### config.mk
export PLATFORM = asap7
export DESIGN_NAME = riscv_fetch_ctrl
export DESIGN_NICKNAME = d
export VERILOG_FILES = /design/src/rtl/riscv_constants.sv /design/src/rtl/riscv_fetch_ctrl.sv
export SDC_FILE = /design/constraint.sdc
export NUM_CORES = 1
export LEC_CHECK = 0
export ABC_AREA = 0
export CORE_MARGIN = 2.5
export CORE_UTILIZATION = 50
export CORNER = WC
export DETAILED_ROUTE_END_ITERATION = 8
export DONT_BUFFER_PORTS = 1
export PLACE_DENSITY = 0.68
export SETUP_SLACK_MARGIN = 15.0
export SLEW_MARGIN = 20
export SYNTH_ARGS = -nofsm -noshare
export SYNTH_HDL_FRONTEND = slang
export SYNTH_SLANG_ARGS = --single-unit
### constraint.sdc
# times in ps, capacitances in fF
create_clock -name clk -period 560 [get_ports clk]
set_input_delay 112 -clock clk [delete_from_list [all_inputs] [get_ports clk]]
set_output_delay 112 -clock clk [all_outputs]
set_load 0.5 [all_outputs]
### src/rtl/riscv_constants.sv
// Shared RISC-V front-end constants: PC source select and fetch sequencer states.
package riscv_constants;

    typedef enum logic [1:0] {
        PC_SEL_HOLD,
        PC_SEL_SEQ,
        PC_SEL_REDIRECT
    } pc_sel_t;

    typedef enum logic [2:0] {
        S_BOOT,
        S_REQ,
        S_WAIT,
        S_DRAIN,
        S_HOLD
    } fetch_state_t;

    // Instruction fetch is word-aligned, so the low two address bits are dropped.
    function automatic logic [31:0] align_word(input logic [31:0] addr);
        return addr & 32'hFFFF_FFFC;
    endfunction

endpackage

### src/rtl/riscv_fetch_ctrl.sv
// Fetch sequencer: owns the fetch PC, keeps one imem request in flight,
// hands words to decode over valid/ready and squashes stale responses on redirect.
module riscv_fetch_ctrl
    import riscv_constants::*;
#(
    parameter logic [31:0] RESET_PC = 32'h0000_0000,
    parameter int          PC_STEP  = 4
) (
    input  logic        clk,
    input  logic        x_reset,
    input  logic        redirect_valid,
    input  logic [31:0] redirect_pc,
    output logic        imem_req,
    output logic [31:0] imem_addr,
    input  logic        imem_gnt,
    input  logic        imem_rvalid,
    input  logic [31:0] imem_rdata,
    output logic        inst_valid,
    output logic [31:0] inst_data,
    output logic [31:0] inst_pc,
    input  logic        inst_ready,
    output logic        busy
);

    fetch_state_t state, state_n;
    pc_sel_t      pc_sel;
    logic [31:0]  pc, pc_n;
    logic         load_inst;

    always_comb begin
        // NOTE: every signal written here gets a default first, so no path can infer a latch.
        state_n   = state;
        pc_sel    = PC_SEL_HOLD;
        load_inst = 1'b0;

        unique case (state)
            S_BOOT: state_n = S_REQ;
            S_REQ: begin
                if (redirect_valid) pc_sel = PC_SEL_REDIRECT;
                if (imem_gnt)       state_n = redirect_valid ? S_DRAIN : S_WAIT;
            end
            S_WAIT: begin
                if (redirect_valid) begin
                    pc_sel  = PC_SEL_REDIRECT;
                    state_n = imem_rvalid ? S_REQ : S_DRAIN;
                end else if (imem_rvalid) begin
                    load_inst = 1'b1;
                    state_n   = S_HOLD;
                end
            end
            // The in-flight response belongs to the old PC; swallow it before re-requesting.
            S_DRAIN: begin
                if (redirect_valid) pc_sel = PC_SEL_REDIRECT;
                if (imem_rvalid)    state_n = S_REQ;
            end
            S_HOLD: begin
                if (redirect_valid) begin
                    pc_sel  = PC_SEL_REDIRECT;
                    state_n = S_REQ;
                end else if (inst_ready) begin
                    pc_sel  = PC_SEL_SEQ;
                    state_n = S_REQ;
                end
            end
            default: state_n = S_BOOT;
        endcase

        unique case (pc_sel)
            PC_SEL_SEQ:      pc_n = pc + 32'(PC_STEP);
            PC_SEL_REDIRECT: pc_n = align_word(redirect_pc);
            default:         pc_n = pc;
        endcase
    end

    // NOTE: sequential state uses non-blocking assignments so every register samples pre-edge values.
    always_ff @(posedge clk) begin
        if (x_reset) begin
            state     <= S_BOOT;
            pc        <= RESET_PC;
            inst_data <= '0;
            inst_pc   <= '0;
        end else begin
            state <= state_n;
            pc    <= pc_n;
            if (load_inst) begin
                inst_data <= imem_rdata;
                inst_pc   <= pc;
            end
        end
    end

    assign imem_req   = (state == S_REQ);
    assign imem_addr  = pc;
    assign inst_valid = (state == S_HOLD);
    assign busy       = (state != S_BOOT);

endmodule
==> flow_summary.toml <==
[sta]
finalCriticalPeriod_ps = 515
tightest_slew_ps = 180
setup_viol = 0
tns_ps = 0
rsz0062_at_grt = "no"
slew_violations = 0
relSlewSlack_pct = 43.6
fin_ws_ps = 45.5
final-hold-violation-count = 0
fin_skew_ps = 6.40
max_freq_ghz = 1.94
post-route-period-util_pct = 91.9

[detailed_routing]
drt_iter0_drc = 156
wl_m4_um = 269
post_drt_wl_per_cell_um = 2.83
vias = 5065
wl_m3_um = 730
wirelength_m2_um = 672
wirelength_um = 1840
firstDrtPassIters = 4
final_antenna_net_count = 0
via_per_inst = 7.77
remaining_drc_errors = 0

[finish]
n_antenna_cell = 0
nNetsFinal = 629
drive_above_1_share_pct = 27.7
syn2layout_area_growth_pct = -3.14

[clock_network]
clkSinkCount = 95
hold_buffers = 1
tritoncts = "built"
insertion_delay_ps = 96
cts_setup_buffers = 0
path_clk_slew_ps = 41
cts_buffers = 9
cts_root_buffer = "BUFx4"
cts.path.max_buffers = 2
cts_htree_levels = 3
cts_resized = 0

[placement]
dp_slack_ps = 51.1
dp.final_hpwl_um = 1420
gp_congestion = 0.586
placement.io_buffers = 0

[worst_setup_path]
critPathKind = "reg -> reg"
timing.critical_path.mode_cell = "OR4x1"
crit_path_max_incr_delay_ps = 129
path_max_fanout = 13
worst_path_max_delay_cell = "OR4x1"
arrival_ps = 608
start_kind = "flip-flop"
critPathCaptureType = "flip-flop"
cp_cell_sequence = "OR5x1 -> OR4x1 -> OR2x2 -> OR4x1 -> OA211x2"
critPathRequiredTime_ps = 654

[power_and_ir_drop]
internal_power_mw = 0.234
powerDensity_nw_per_um2 = 4520
peakVddDrop_mv = 1.15
p_leak_nw = 904
p_seq_share_pct = 55.7
p_comb_share_pct = 18.4
power_switching_share_pct = 28.2
pwr-share-clk_pct = 25.9
p_sw_mw = 0.0923

[yosys]
synth_cell_types = 30
ys_seq_area_share_pct = 37.0
synth_cells = 642
synth_area_um2 = 74.8
avgSynthCellArea_um2 = 0.117
ys_warn_count = 1
ys_seq_elements = 95
synthArstFlopShare_pct = 0
yosys_most_used_dff = "DFFHQNx1"

[die]
initial_core_util_pct = 51.8
row_count = 44
core_area_um2 = 144
io_pins = 169
die_y_um = 17.2
die_w_um = 17.2
die-area_um2 = 297

[run]
maxCapViolCount = 0

[hold_path]
hp-class = "in -> reg"

[grt]
grt_max_degree = 77
grtUsageTotal_pct = 7.17
grt_remaining_overflow = 0
grt_pass1_wl_um = 2670
grt_pass1_vias = 4509

[status]
status = "finished, final reports clean"
## state kept, by name (all words and copies together), names as in the netlist
name,flops
state,3
inst_data,32
imem_addr,30
inst_pc,30
## path summary, 6_finish.rpt
path | startpoint | slack (ps) | cells past startpoint | endpoint
max reg2reg | imem_addr[9] | 45 | 5 | imem_addr[26]
min | redirect_pc[19] | 27 | 2 | imem_addr[19]
max | imem_addr[9] | 45 | 5 | imem_addr[26]
min reg2reg | inst_pc[29] | 124 | 2 | inst_pc[29]
## routing by layer
layer	vias to the layer above	part of all wire (%)	track usage [%]
M5	2	9.2	4.49
M1	1912	-	-
M7	-	0	0
M4	111	15	4.46
M6	0	0	0
M3	387	40	11.7
M2	2653	36	15.0
## critical path, delay by kind of cell (launching register included)
family | cells | cell delay [ps]
AO/OA/AOI/OAI | 1 | 56
AND/OR/NAND/NOR | 4 | 352
flip-flops | 1 | 104
## per-stage QoR
stage / util [%] / instance area, um^2 / hold slack, ps / total power, mW / instances
after floorplan: - / 74.9 / 116 / 0.246 / 645
after global placement: 48.7 / 70.3 / 108 / 0.248 / 633
after detailed placement: 48.7 / 70.3 / 108 / 0.249 / 633
after CTS: 49.8 / 71.9 / 24.0 / 0.329 / 650
after global routing: 50.2 / 72.5 / 20.8 / 0.339 / 652
final: 50.2 / 72.5 / 27.2 / 0.327 / 652
## layout by cell type, fill, tap and decap left out, types with 8 or more instances in the layout
master	instances
OR3x1	23
OA211x2	77
DFFHQNx1	95
OR4x1	23
OR2x2	10
BUFx2	14
AND2x2	8
AO32x1	11
INVx1	103
NAND2x1	68
BUFx4	9
AO21x1	15
OA21x2	15
OAI21x1	11
AND3x1	23
OR5x1	8
## cell families (layout without fill, tap and decap cells)
group	count (synthesis)	count (layout)	synth area share, %
buffers and inverters	221	140	17.7
AND/OR/NAND/NOR	178	178	22.1
AO/OA/AOI/OAI	138	138	21.1
flip-flops	95	95	37.0
XOR/XNOR	9	9	1.97
other	1	4	0.0585
## synth_stat cells (11+ instances only)
library cell  count  area (um^2)
AO32x1           11         1.28
DFFHQNx1         95         27.7
OR4x1            23         2.35
NAND2x1          68         5.95
INVx1           104         4.55
OAI21x1          11         1.28
AO21x1           15         1.31
OR3x1            23         2.01
AND3x1           23         2.01
BUFx2           107         7.80
OA211x2          77         8.98
OA21x2           15         1.53
## final cells by class
cell class	instances	area, um^2
multi-input combinational	325	33.8
clock buffer	14	1.37
inverter	105	4.64
tap	88	2.57
sequential	95	27.7
timing repair buffer	19	2.03
tie	4	0.175
clock inverter	2	0.175
fill	749	71.9
## power by group through the flow
stage	Clock [mW]	Combinational (mW)	Sequential, mW
2_1_floorplan	0	0.0575	0.188
3_3_place_gp	0	0.0590	0.189
3_5_place_dp	0	0.0598	0.189
4_1_cts	0.0869	0.0602	0.182
5_1_grt	0.0915	0.0642	0.183
6_report	0.0848	0.0602	0.182
No activity file was read; power rests on OpenSTA's default activity.
